**src/rtl/gb80_fetch_decoder.sv**
```systemverilog
// gb80_fetch_decoder
//   Multi-byte instruction fetch/decode unit for the GB80 core. Bytes arrive
//   over a valid/ready handshake. The unit collects an optional 0xCB prefix,
//   the opcode byte and up to two little-endian immediate bytes. It then holds
//   one decoded instruction until the sequencer acknowledges it.
//
// Ports
//   i_clk            system clock, rising edge
//   i_reset          synchronous active-low reset
//   i_data_in        instruction byte from the bus
//   i_data_valid     i_data_in holds a byte
//   o_data_ready     a byte is accepted this cycle (low only while holding)
//   o_valid          decoded instruction available
//   i_ack            sequencer consumes the instruction
//   o_opcode_type    0 = base table, 1 = CB-prefixed table
//   o_opcode         opcode byte (the byte after the prefix when prefixed)
//   o_lit_len        number of immediate bytes (0..2)
//   o_literal_value  assembled immediate, little-endian
//   o_addr_A         opcode[5:3], zero-extended
//   o_addr_B         opcode[2:0], zero-extended
module gb80_fetch_decoder #(
  parameter int                    DATA_WIDTH  = 8,
  parameter int                    ADDR_WIDTH  = 3,
  parameter logic [DATA_WIDTH-1:0] PREFIX_CODE = 8'hCB
) (
  input  logic                      i_clk,
  input  logic                      i_reset,
  input  logic [DATA_WIDTH-1:0]     i_data_in,
  input  logic                      i_data_valid,
  output logic                      o_data_ready,
  output logic                      o_valid,
  input  logic                      i_ack,
  output logic                      o_opcode_type,
  output logic [DATA_WIDTH-1:0]     o_opcode,
  output logic [1:0]                o_lit_len,
  output logic [2*DATA_WIDTH-1:0]   o_literal_value,
  output logic [ADDR_WIDTH-1:0]     o_addr_A,
  output logic [ADDR_WIDTH-1:0]     o_addr_B
);

  localparam logic [2:0] S_OPCODE = 3'd0;
  localparam logic [2:0] S_CB     = 3'd1;
  localparam logic [2:0] S_LIT_LO = 3'd2;
  localparam logic [2:0] S_LIT_HI = 3'd3;
  localparam logic [2:0] S_HOLD   = 3'd4;

  logic [2:0]              r_state;
  logic                    r_valid;
  logic                    r_type;
  logic [DATA_WIDTH-1:0]   r_opcode;
  logic [1:0]              r_lit_len;
  logic [2*DATA_WIDTH-1:0] r_literal;
  logic [ADDR_WIDTH-1:0]   r_addr_a;
  logic [ADDR_WIDTH-1:0]   r_addr_b;

  logic                    w_ready;
  logic                    w_xfer;
  logic [1:0]              w_len;

  // Immediate-byte count for a base-table opcode.
  function automatic logic [1:0] f_lit_len(input logic [7:0] op);
    logic [1:0] len;
    case (op)
      8'h01, 8'h11, 8'h21, 8'h31, 8'h08, 8'hC2, 8'hC3, 8'hC4, 8'hCA,
      8'hCC, 8'hCD, 8'hD2, 8'hD4, 8'hDA, 8'hDC, 8'hEA, 8'hFA:
        len = 2'd2;
      8'h18, 8'h20, 8'h28, 8'h30, 8'h38, 8'hC6, 8'hCE, 8'hD6, 8'hDE,
      8'hE6, 8'hEE, 8'hF6, 8'hFE, 8'hE0, 8'hF0, 8'hE8, 8'hF8:
        len = 2'd1;
      default:
        // LD r,d8 family: 00xx_x110
        len = (op[7:6] == 2'b00 && op[2:0] == 3'b110) ? 2'd1 : 2'd0;
    endcase
    return len;
  endfunction

  // Ready depends on state alone, so it never loops back through i_data_valid.
  assign w_ready = (r_state != S_HOLD);
  assign w_xfer  = i_data_valid && w_ready;
  assign w_len   = f_lit_len(i_data_in[7:0]);

  always_ff @(posedge i_clk) begin
    if (!i_reset) begin
      r_state   <= S_OPCODE;
      r_valid   <= 1'b0;
      r_type    <= 1'b0;
      r_opcode  <= '0;
      r_lit_len <= 2'd0;
      r_literal <= '0;
      r_addr_a  <= '0;
      r_addr_b  <= '0;
    end else begin
      case (r_state)
        S_OPCODE: begin
          if (w_xfer) begin
            if (i_data_in == PREFIX_CODE) begin
              r_state <= S_CB;
            end else begin
              r_opcode  <= i_data_in;
              r_type    <= 1'b0;
              r_lit_len <= w_len;
              r_addr_a  <= ADDR_WIDTH'(i_data_in[5:3]);
              r_addr_b  <= ADDR_WIDTH'(i_data_in[2:0]);
              if (w_len == 2'd0) begin
                r_state <= S_HOLD;
                r_valid <= 1'b1;
              end else begin
                r_state <= S_LIT_LO;
              end
            end
          end
        end
        S_CB: begin
          // Any byte here, including another PREFIX_CODE, is the CB-table opcode.
          if (w_xfer) begin
            r_opcode  <= i_data_in;
            r_type    <= 1'b1;
            r_lit_len <= 2'd0;
            r_addr_a  <= ADDR_WIDTH'(i_data_in[5:3]);
            r_addr_b  <= ADDR_WIDTH'(i_data_in[2:0]);
            r_state   <= S_HOLD;
            r_valid   <= 1'b1;
          end
        end
        S_LIT_LO: begin
          if (w_xfer) begin
            r_literal <= {{DATA_WIDTH{1'b0}}, i_data_in};
            if (r_lit_len == 2'd1) begin
              r_state <= S_HOLD;
              r_valid <= 1'b1;
            end else begin
              r_state <= S_LIT_HI;
            end
          end
        end
        S_LIT_HI: begin
          if (w_xfer) begin
            r_literal[2*DATA_WIDTH-1:DATA_WIDTH] <= i_data_in;
            r_state <= S_HOLD;
            r_valid <= 1'b1;
          end
        end
        S_HOLD: begin
          if (i_ack) begin
            r_state <= S_OPCODE;
            r_valid <= 1'b0;
          end
        end
        default: begin
          r_state <= S_OPCODE;
          r_valid <= 1'b0;
        end
      endcase
    end
  end

  assign o_data_ready    = w_ready;
  assign o_valid         = r_valid;
  assign o_opcode_type   = r_type;
  assign o_opcode        = r_opcode;
  assign o_lit_len       = r_lit_len;
  assign o_literal_value = r_literal;
  assign o_addr_A        = r_addr_a;
  assign o_addr_B        = r_addr_b;

endmodule

```
**config.mk**
```make
export PLATFORM = asap7
export DESIGN_NAME = gb80_fetch_decoder
export DESIGN_NICKNAME = d
export VERILOG_FILES = /design/src/rtl/gb80_fetch_decoder.sv
export SDC_FILE = /design/constraint.sdc
export NUM_CORES = 1
export LEC_CHECK = 0
export ABC_AREA = 0
export BUFFER_PORTS_ARGS = -buffer_cell BUFx2_ASAP7_75t_R
export CAP_MARGIN = 40
export CORE_ASPECT_RATIO = 0.6
export CORE_MARGIN = 1
export CORE_UTILIZATION = 54
export CORNER = TC
export CTS_CLUSTER_SIZE = 30
export DETAILED_ROUTE_END_ITERATION = 6
export PLACE_DENSITY = 0.81
export SLEW_MARGIN = 20
export SYNTH_ARGS = -nofsm -noshare
export SYNTH_HDL_FRONTEND = slang
export SYNTH_SLANG_ARGS = --single-unit
```
**constraint.sdc**
```tcl
# times in ps, capacitances in fF
create_clock -name i_clk -period 270 [get_ports i_clk]
set_input_delay 40.5 -clock i_clk [delete_from_list [all_inputs] [get_ports i_clk]]
set_output_delay 40.5 -clock i_clk [all_outputs]
set_load 1 [all_outputs]
```
==> impl_metrics.yaml, run 1 <==
floorplan:
  num_rows: 18
  dieArea_um2: 75.5
  ios: 47
  die_x_um: 10.6
  core-area_um2: 41.5
  initial_utilization: 0.575
  die_y_um: 7.14
synth:
  synth.avg_cell_area_um2: 0.120
  synthArstFlopShare: 0
  ys_ff_latch: 31
  yosys.area.top_type_share: 0.379
  ys.flop_type: "DFFHQNx1"
  synth_area_leaders: "DFFHQNx1 (38%), OA211x2 (9.3%), AND3x1 (7.0%)"
  syn-cell-area_um2: 23.8
  yosysTopAreaCell: "DFFHQNx1"
  yosysMostFrequentCell: "DFFHQNx1"
  yosysSeqAreaShare: 0.379
  synth_warnings: 1
  yosys-top-cells-count: "DFFHQNx1 (31), INVx1 (30), AND3x1 (19), OA211x2 (19), AO21x1 (18)"
  synth_fp_nets: 210
  yosysUniqueCellTypes: 26
  synthCells: 198
worst_hold_path:
  hold_depth: 3
  hp-class: "input port to flop"
  min_to: "r_state[2]"
  min-delay-start: "i_ack"
routing:
  viasPerCell: 6.78
  ant_nets: 0
  vias: 1891
  dr_wl_m3_um: 184
  drc: 0
  first_pass_iters: 3
  wl_m2_um: 193
  drt-initial-drc-count: 31
  wl_per_cell_um: 1.69
  top_layer: "M5"
  drt_wl_total_um: 472
  wl_m4_um: 71
setup_path:
  arrival_ps: 210
  cp_data_required_time_ps: 230
  crit_path_max_fanout: 8
  rr_startpoint: "r_state[2]"
  r2r_slack_ps: 26
  r2r_cells: 6
  startpoint_type: "flop"
  worstSetupPathType: "flop to primary output"
  worst_setup_path_end_kind: "primary output"
  rr_endpoint: "o_valid"
clock_tree:
  ctsResizeCount: 0
  ctsHtreeMaxLevel: 2
  clk_path_buf_depth: 2
  ctsHoldBuffers: 0
  cts_tree: "built"
  path_clk_slew_ps: 29
  cts_made_buffers: 5
  root_buffer: "BUFx2"
  cts_num_sinks: 31
  cts_setup_buffers: 0
  insertion_delay_ps: 50
final_layout:
  fin_nets: 254
  antenna_cells: 0
  drive_gt1_frac: 0.465
  final_cells: 279
  area_growth_pct: 18.8
timing:
  rsz0062_at_grt: "false"
  worst_pin_slew_ps: 89.8
  slew_viol_final: 0
  period_minus_slack_ps: 250
  finalSetupViolCount: 0
  final_hold_viol_count: 0
  relSlewSlack: 0.719
  fin_crit_sh: 0.927
  fmax_mhz: 3990
  finalClockSkew_ps: 4.81
  totalNegativeSetupSlack_ps: 0
place:
  placedCellCount: 271
  port_buffers: 46
  gp_congestion: 0.524
  dp_hpwl_um: 367
pwr:
  powerDensity_mw_per_mm2: 11100
  vdd_ir_drop_max_v: 0.00360
  p_leak_uw: 0.0275
job:
  max_cap_violations: 0
run_status:
  status: "completed"
global_routing:
  grt_pass1_wl_um: 751
  grt_pass1_vias: 1698
  grt.overflow.total: 0
  grt.total_usage: 0.0789
  grt_max_degree: 26
critical path: stages (launching register included):
cell      delay (ps)
DFFHQNx1          79
BUFx3             33
OR2x2             26
BUFx2             21
where the power goes:
part / total (uW) / internal (uW) / switching, uW
Sequential: 152 / 146 / 5.95
Clock: 86.6 / 41.4 / 45.2
Combinational: 75.5 / 37.9 / 37.6
Total: 314 / 226 / 88.8
sequential cells by signal, summed over array words and instances, names as in the netlist:
register / count
r_state: 3
o_opcode_type: 1
o_lit_len: 2
o_valid: 1
o_literal_value: 16
o_opcode: 8
cell type report:
type,instances,area (um2)
fill,227,13.2
multi-input combinational,110,11.3
inverter,39,1.95
clock buffer,8,0.714
tap,36,1.05
timing repair buffer,55,4.26
sequential,31,9.04
routing by layer:
metal / vias to the layer above / global-route usage
M2: 964 / 0.198
M5: 0 / 0.0368
M1: 743 / -
M4: 35 / 0.0328
M3: 149 / 0.123
M7: - / 0
M6: 0 / 0
logic make-up (layout without fill, tap and decap cells):
kind of cell              count (synthesis)  in the layout  synth area share
DFF                                      31             31             0.379
and+or+nand+nor                          51             51             0.202
buffers and inverters                    57            102             0.147
AOI/OAI and AO/OA                        57             57             0.258
xor gates and xnor gates                  2              2            0.0135
cells in the final DEF, fill, tap and decap left out, types with 2 or more instances in the layout:
| cell type | instances |
|---|---|
| BUFx2 | 53 |
| DFFHQNx1 | 31 |
| INVx1 | 30 |
| AND3x1 | 19 |
| OA211x2 | 19 |
| AO21x1 | 18 |
| NOR2x1 | 12 |
| OA21x2 | 12 |
| INVx3 | 8 |
| BUFx3 | 7 |
| NAND2x1 | 5 |
| AND2x4 | 3 |
| OAI22x1 | 3 |
| OR2x2 | 2 |
| AND5x1 | 2 |
| XOR2x2 | 2 |
| AND4x1 | 2 |
| AOI211x1 | 2 |
| AO32x1 | 2 |
| AND2x2 | 2 |
| OR4x1 | 2 |
| BUFx6f | 2 |
how the worst max path moves through the flow:
| stage | from | end | slack (ps) | cells after the start |
|---|---|---|---|---|
| floorplan | i_data_in[7] | o_lit_len[1] | 26 | 8 |
| finish | r_state[2] | o_data_ready | 20 | 3 |
| CTS | r_state[2] | o_data_ready | 20 | 3 |
| detailed placement | i_data_in[7] | o_opcode[3] | 9 | 7 |
| global route | r_state[2] | o_data_ready | 12 | 3 |
| global placement | i_data_in[7] | o_opcode[5] | 12 | 7 |
through the flow:
step	instance area [um2]	util	power (uW)	hold slack [ps]	setup WS (ps)
floorplan	23.8	-	215	57.5	26.2
global placement	27.6	0.665	233	68.3	11.7
detailed placement	27.6	0.665	234	68.6	8.52
CTS	28.3	0.682	315	19.0	20.1
global route	28.3	0.682	323	17.2	11.7
finish	28.3	0.682	314	19.7	19.7
(Power assumes the default switching activity.)
==> inputs of run 2 (changes only) <==
==> constraint.sdc (replaced) <==
# times in ps, capacitances in fF
create_clock -name i_clk -period 280 [get_ports i_clk]
set_input_delay 42 -clock i_clk [delete_from_list [all_inputs] [get_ports i_clk]]
set_output_delay 42 -clock i_clk [all_outputs]
set_load 1 [all_outputs]
==> run 2 against run 1 <==
Effect of this change:
- sequential share of layout area up 0.32 points
- via count down 2.7%
- largest power group unchanged
- final cell count down 0.72%
- global-route usage about the same
- register-to-register slack about the same
- critical endpoint is now o_valid
- wire length down 0.42%
- utilization down 0.67 points
- highest routed layer unchanged
- combinational power down 5.6%
==> impl_metrics.yaml, run 2 (synthesized netlist as in run 1, its figures left out) <==
run_status:
  status: "completed"
pwr:
  vdd_ir_drop_max_v: 0.00329
  p_leak_uw: 0.0270
  powerDensity_mw_per_mm2: 10600
  fin_total_pwr_uw: 297
place:
  gp_congestion: 0.520
  dp_hpwl_um: 360
  port_buffers: 46
  pre_cts_ws_ps: 12.7
  place_area_um2: 27.4
final_layout:
  fin_nets: 252
  layout_common_cells: "BUFx2 (52), DFFHQNx1 (31), INVx1 (30)"
  layout_commonest_cell: "BUFx2"
  final_area_um2: 28.0
  drive_gt1_frac: 0.461
  largest_reg_flops: 16
  antenna_cells: 0
  area_growth_pct: 17.6
worst_hold_path:
  min_to: "r_state[2]"
  hp-class: "input port to flop"
  hold_depth: 3
  min-delay-start: "i_ack"
timing:
  final_hold_viol_count: 0
  finalClockSkew_ps: 3.58
  finalSetupViolCount: 0
  setup_ws_ps: 25.6
  worst_pin_slew_ps: 104
  fin_crit_sh: 0.909
  period_minus_slack_ps: 254
  fmax_mhz: 3930
  rsz0062_at_grt: "false"
  totalNegativeSetupSlack_ps: 0
  relSlewSlack: 0.675
  slew_viol_final: 0
global_routing:
  grt.overflow.total: 0
  grt.total_usage: 0.0786
  grt_pass1_wl_um: 748
  grt_pass1_vias: 1647
  grt_max_degree: 33
routing:
  drc: 0
  vias: 1839
  first_pass_iters: 2
  ant_nets: 0
  drt-initial-drc-count: 37
  wl_per_cell_um: 1.70
  drt_wl_total_um: 470
  viasPerCell: 6.64
clock_tree:
  ctsHtreeMaxLevel: 2
  ctsHoldBuffers: 0
  ctsResizeCount: 0
  cts_made_buffers: 5
  clk_path_buf_depth: 2
  path_clk_slew_ps: 28
  cts_num_sinks: 31
  insertion_delay_ps: 50
  root_buffer: "BUFx2"
  cts_setup_buffers: 0
  cts_tree: "built"
setup_path:
  worstSetupPathType: "flop to flop"
  cp_data_required_time_ps: 322
  worst_setup_path_end_kind: "flop"
  r2r_slack_ps: 26
  startpoint_type: "flop"
  rr_endpoint: "o_valid"
  r2r_cells: 6
  rr_startpoint: "r_state[2]"
  arrival_ps: 296
  crit_path_max_fanout: 10
floorplan:
  core-area_um2: 41.5
  initial_utilization: 0.575
  num_rows: 18
  dieArea_um2: 75.5
  die_y_um: 7.14
  ios: 47
  die_x_um: 10.6
job:
  max_cap_violations: 0
run 2: area by class of cell:
type	instances	area [um2]
Clock buffer	8	0.671
Timing Repair Buffer	53	4.02
Inverter	39	1.95
Multi-Input combinational cell	110	11.3
Tap cell	36	1.05
Sequential cell	31	9.04
Fill cell	224	13.4
run 2: critical path: stages, from the launching register on:
cell	delay [ps]
DFFHQNx1	87
NOR2x1	23
AO32x1	44
AOI21x1	20
AND2x2	26
AND3x1	25
OA21x2	22
run 2: layer usage:
metal / wire (um) / vias to the layer above / global-route usage
M7: 0 / - / 0
M6: 0 / 0 / 0
M5: 23 / 0 / 0.0350
M4: 63 / 31 / 0.0318
M3: 179 / 138 / 0.117
M2: 203 / 931 / 0.206
M1: - / 739 / -
run 2: per-stage QoR:
step / utilization / instances / hold slack (ps)
2_1_floorplan: - / 198 / 59.0
3_3_place_gp: 0.660 / 269 / 68.1
3_5_place_dp: 0.660 / 269 / 68.4
4_1_cts: 0.676 / 277 / 20.7
5_1_grt: 0.676 / 277 / 18.7
6_report: 0.676 / 277 / 21.5
run 2: power by group:
group	leakage (uW)	internal, uW	switching, uW
combinational	0.0195	35.5	35.7
sequential	0.00688	141	6.06
clock	0.000682	34.5	43.6
total	0.0270	211	85.4
run 2: worst max-delay path by stage:
stage,startpoint,end,depth (start not counted)
global route,r_state[2],o_valid,6
finish,r_state[2],o_valid,6
global placement,i_data_in[7],o_opcode[5],7
CTS,r_state[2],o_valid,6
detailed placement,i_data_in[7],o_opcode[5],7
floorplan,i_data_in[7],o_lit_len[1],8
==> inputs of run 3 (changes only) <==
--- a/config.mk
+++ b/config.mk
@@ -5,16 +5,16 @@
 export SDC_FILE = /design/constraint.sdc
 export NUM_CORES = 1
 export LEC_CHECK = 0
-export ABC_AREA = 0
+export ABC_AREA = 1
 export BUFFER_PORTS_ARGS = -buffer_cell BUFx2_ASAP7_75t_R
 export CAP_MARGIN = 40
 export CORE_ASPECT_RATIO = 0.6
 export CORE_MARGIN = 1
-export CORE_UTILIZATION = 54
+export CORE_UTILIZATION = 53
 export CORNER = TC
 export CTS_CLUSTER_SIZE = 30
 export DETAILED_ROUTE_END_ITERATION = 6
-export PLACE_DENSITY = 0.81
+export PLACE_DENSITY = 0.8
 export SLEW_MARGIN = 20
 export SYNTH_ARGS = -nofsm -noshare
 export SYNTH_HDL_FRONTEND = slang
==> constraint.sdc (replaced) <==
# times in ps, capacitances in fF
create_clock -name i_clk -period 280 [get_ports i_clk]
set_input_delay 42 -clock i_clk [delete_from_list [all_inputs] [get_ports i_clk]]
set_output_delay 42 -clock i_clk [all_outputs]
set_load 0.5 [all_outputs]
==> run 3 against run 2 <==
Effect of this change:
- cell area is 0.16% higher
- highest routed layer unchanged
- critical endpoint is now o_data_ready
- clock power is 11% higher
- non-clock buffer count is 3 lower
- fmax is 2.5% lower
- synthesized cell count is 1.0% higher
- total power is 19% higher
- sequential cell count stayed put
- worst setup slack worse by 6.5 ps
- largest cell class unchanged
- critical path depth is 1 lower
- die area is 0.50% higher
- first-iteration DRC count is 54% lower
- via count is 4.8% lower
==> impl_metrics.yaml, run 3 <==
pwr:
  fin_total_pwr_uw: 352
  combPwrFrac: 0.301
  switching_power_uw: 105
  clock_power_share: 0.246
  p_leak_uw: 0.0262
  vdd_ir_drop_max_v: 0.00387
  internal_power_uw: 247
  powerDensity_mw_per_mm2: 12600
  power.share.switching: 0.298
  seq_power_share: 0.452
routing:
  wl_per_cell_um: 1.56
  viasPerCell: 6.21
  first_pass_iters: 2
  drt_wl_total_um: 441
  drc: 0
  vias: 1750
  drt-initial-drc-count: 17
  ant_nets: 0
timing:
  relSlewSlack: 0.696
  rsz0062_at_grt: "false"
  worst_pin_slew_ps: 97.2
  totalNegativeSetupSlack_ps: 0
  finalClockSkew_ps: 3.49
  fmax_mhz: 3830
  fin_crit_sh: 0.932
  setup_ws_ps: 19.1
  final_hold_viol_count: 0
  finalSetupViolCount: 0
  slew_viol_final: 0
  period_minus_slack_ps: 261
synth:
  yosysUniqueCellTypes: 21
  yosysMostFrequentCell: "INVx1"
  yosys.area.top_type_share: 0.384
  syn-cell-area_um2: 23.5
  ys_ff_latch: 31
  synthArstFlopShare: 0
  synth_warnings: 1
  synth.avg_cell_area_um2: 0.118
  yosys-top-cells-count: "INVx1 (44), OA21x2 (37), DFFHQNx1 (31)"
  yosysTopAreaCell: "DFFHQNx1"
  synth_area_leaders: "DFFHQNx1 (38%), OA21x2 (16%), INVx1 (8.2%)"
  ys.flop_type: "DFFHQNx1"
  synth_fp_nets: 212
  yosysSeqAreaShare: 0.384
  synthCells: 200
clock_tree:
  cts_num_sinks: 31
  path_clk_slew_ps: 30
  cts_setup_buffers: 0
  ctsResizeCount: 0
  cts_tree: "built"
  ctsHoldBuffers: 0
  ctsHtreeMaxLevel: 2
  insertion_delay_ps: 50
  root_buffer: "BUFx2"
  clk_path_buf_depth: 2
  cts_made_buffers: 5
setup_path:
  startpoint_type: "flop"
  cp_data_required_time_ps: 238
  worst_setup_path_end_kind: "primary output"
  worstSetupPathType: "flop to primary output"
  arrival_ps: 219
  crit_path_max_fanout: 5
final_layout:
  layout_common_cells: "BUFx2 (51), INVx1 (44), OA21x2 (37)"
  antenna_cells: 0
  drive_gt1_frac: 0.459
  fin_nets: 257
  largest_reg_flops: 16
  final_area_um2: 28.1
  area_growth_pct: 19.3
  layout_commonest_cell: "BUFx2"
  seq_area_um2: 9.04
  fillerInstances: 247
  multi_input_area_um2: 11.6
floorplan:
  num_rows: 18
  die_x_um: 10.6
  dieArea_um2: 75.9
  die_y_um: 7.16
  initial_utilization: 0.568
  core-area_um2: 41.5
  ios: 47
place:
  pre_cts_ws_ps: 28.6
  port_buffers: 46
  place_area_um2: 27.3
  gp_congestion: 0.523
  dp_hpwl_um: 343
global_routing:
  grt_pass1_wl_um: 738
  grt.total_usage: 0.0767
  grt.overflow.total: 0
  grt_max_degree: 29
  grt_pass1_vias: 1736
worst_hold_path:
  hp-class: "input port to flop"
run_status:
  status: "completed"
job:
  max_cap_violations: 0
-- run 3: metal layers --
metal	wire, um	global-route usage	up-vias
M6	0	0	0
M7	0	0	-
M4	59	0.0382	29
M3	170	0.129	112
M2	187	0.180	893
M5	23	0.0313	0
M1	-	-	716
-- run 3: cells by family after synthesis --
family / count (synthesis) / synth area share
simple gates: 53 / 0.218
buf+inv: 56 / 0.123
flops: 31 / 0.384
compound gates: 60 / 0.274
-- run 3: cell type report --
cell class	instances	area share
multi-input combinational	113	0.413
sequential	31	0.322
timing repair buffer	50	0.132
inverter	44	0.0686
tap	36	0.0374
clock buffer	7	0.0244
clock inverter	1	0.00260
-- run 3: worst max-delay path, stage by stage (launching register included) --
cell and delay, ps:
DFFHQNx1 61, BUFx3 25, INVx1 11, BUFx3 22, OR3x1 29, BUFx2 19
-- run 3: path summary, 6_finish.rpt --
path | startpoint | end | slack (ps) | depth (start not counted)
worst max-delay path | r_state[0] | o_data_ready | 19 | 5
worst min-delay path | i_ack | r_state[2] | 16 | 3
worst max register to register | r_state[1] | o_opcode[2] | 31 | 7
worst min register to register | o_valid | o_valid | 54 | 1
-- run 3: power by group through the flow --
stage	Clock, uW	Combinational, uW	Sequential (uW)
floorplan	0	78.2	166
CTS	86.9	107	160
global route	91.2	113	160
global placement	0	107	165
detailed placement	0	107	165
finish	86.8	106	159
-- run 3: through the flow --
| step | instances | util | hold slack, ps |
|---|---|---|---|
| 3_5_place_dp | 274 | 0.659 | 55.0 |
| 3_3_place_gp | 274 | 0.659 | 53.4 |
| 6_report | 282 | 0.677 | 16.2 |
| 5_1_grt | 282 | 0.677 | 13.2 |
| 2_1_floorplan | 200 | - | 51.4 |
| 4_1_cts | 282 | 0.677 | 15.4 |
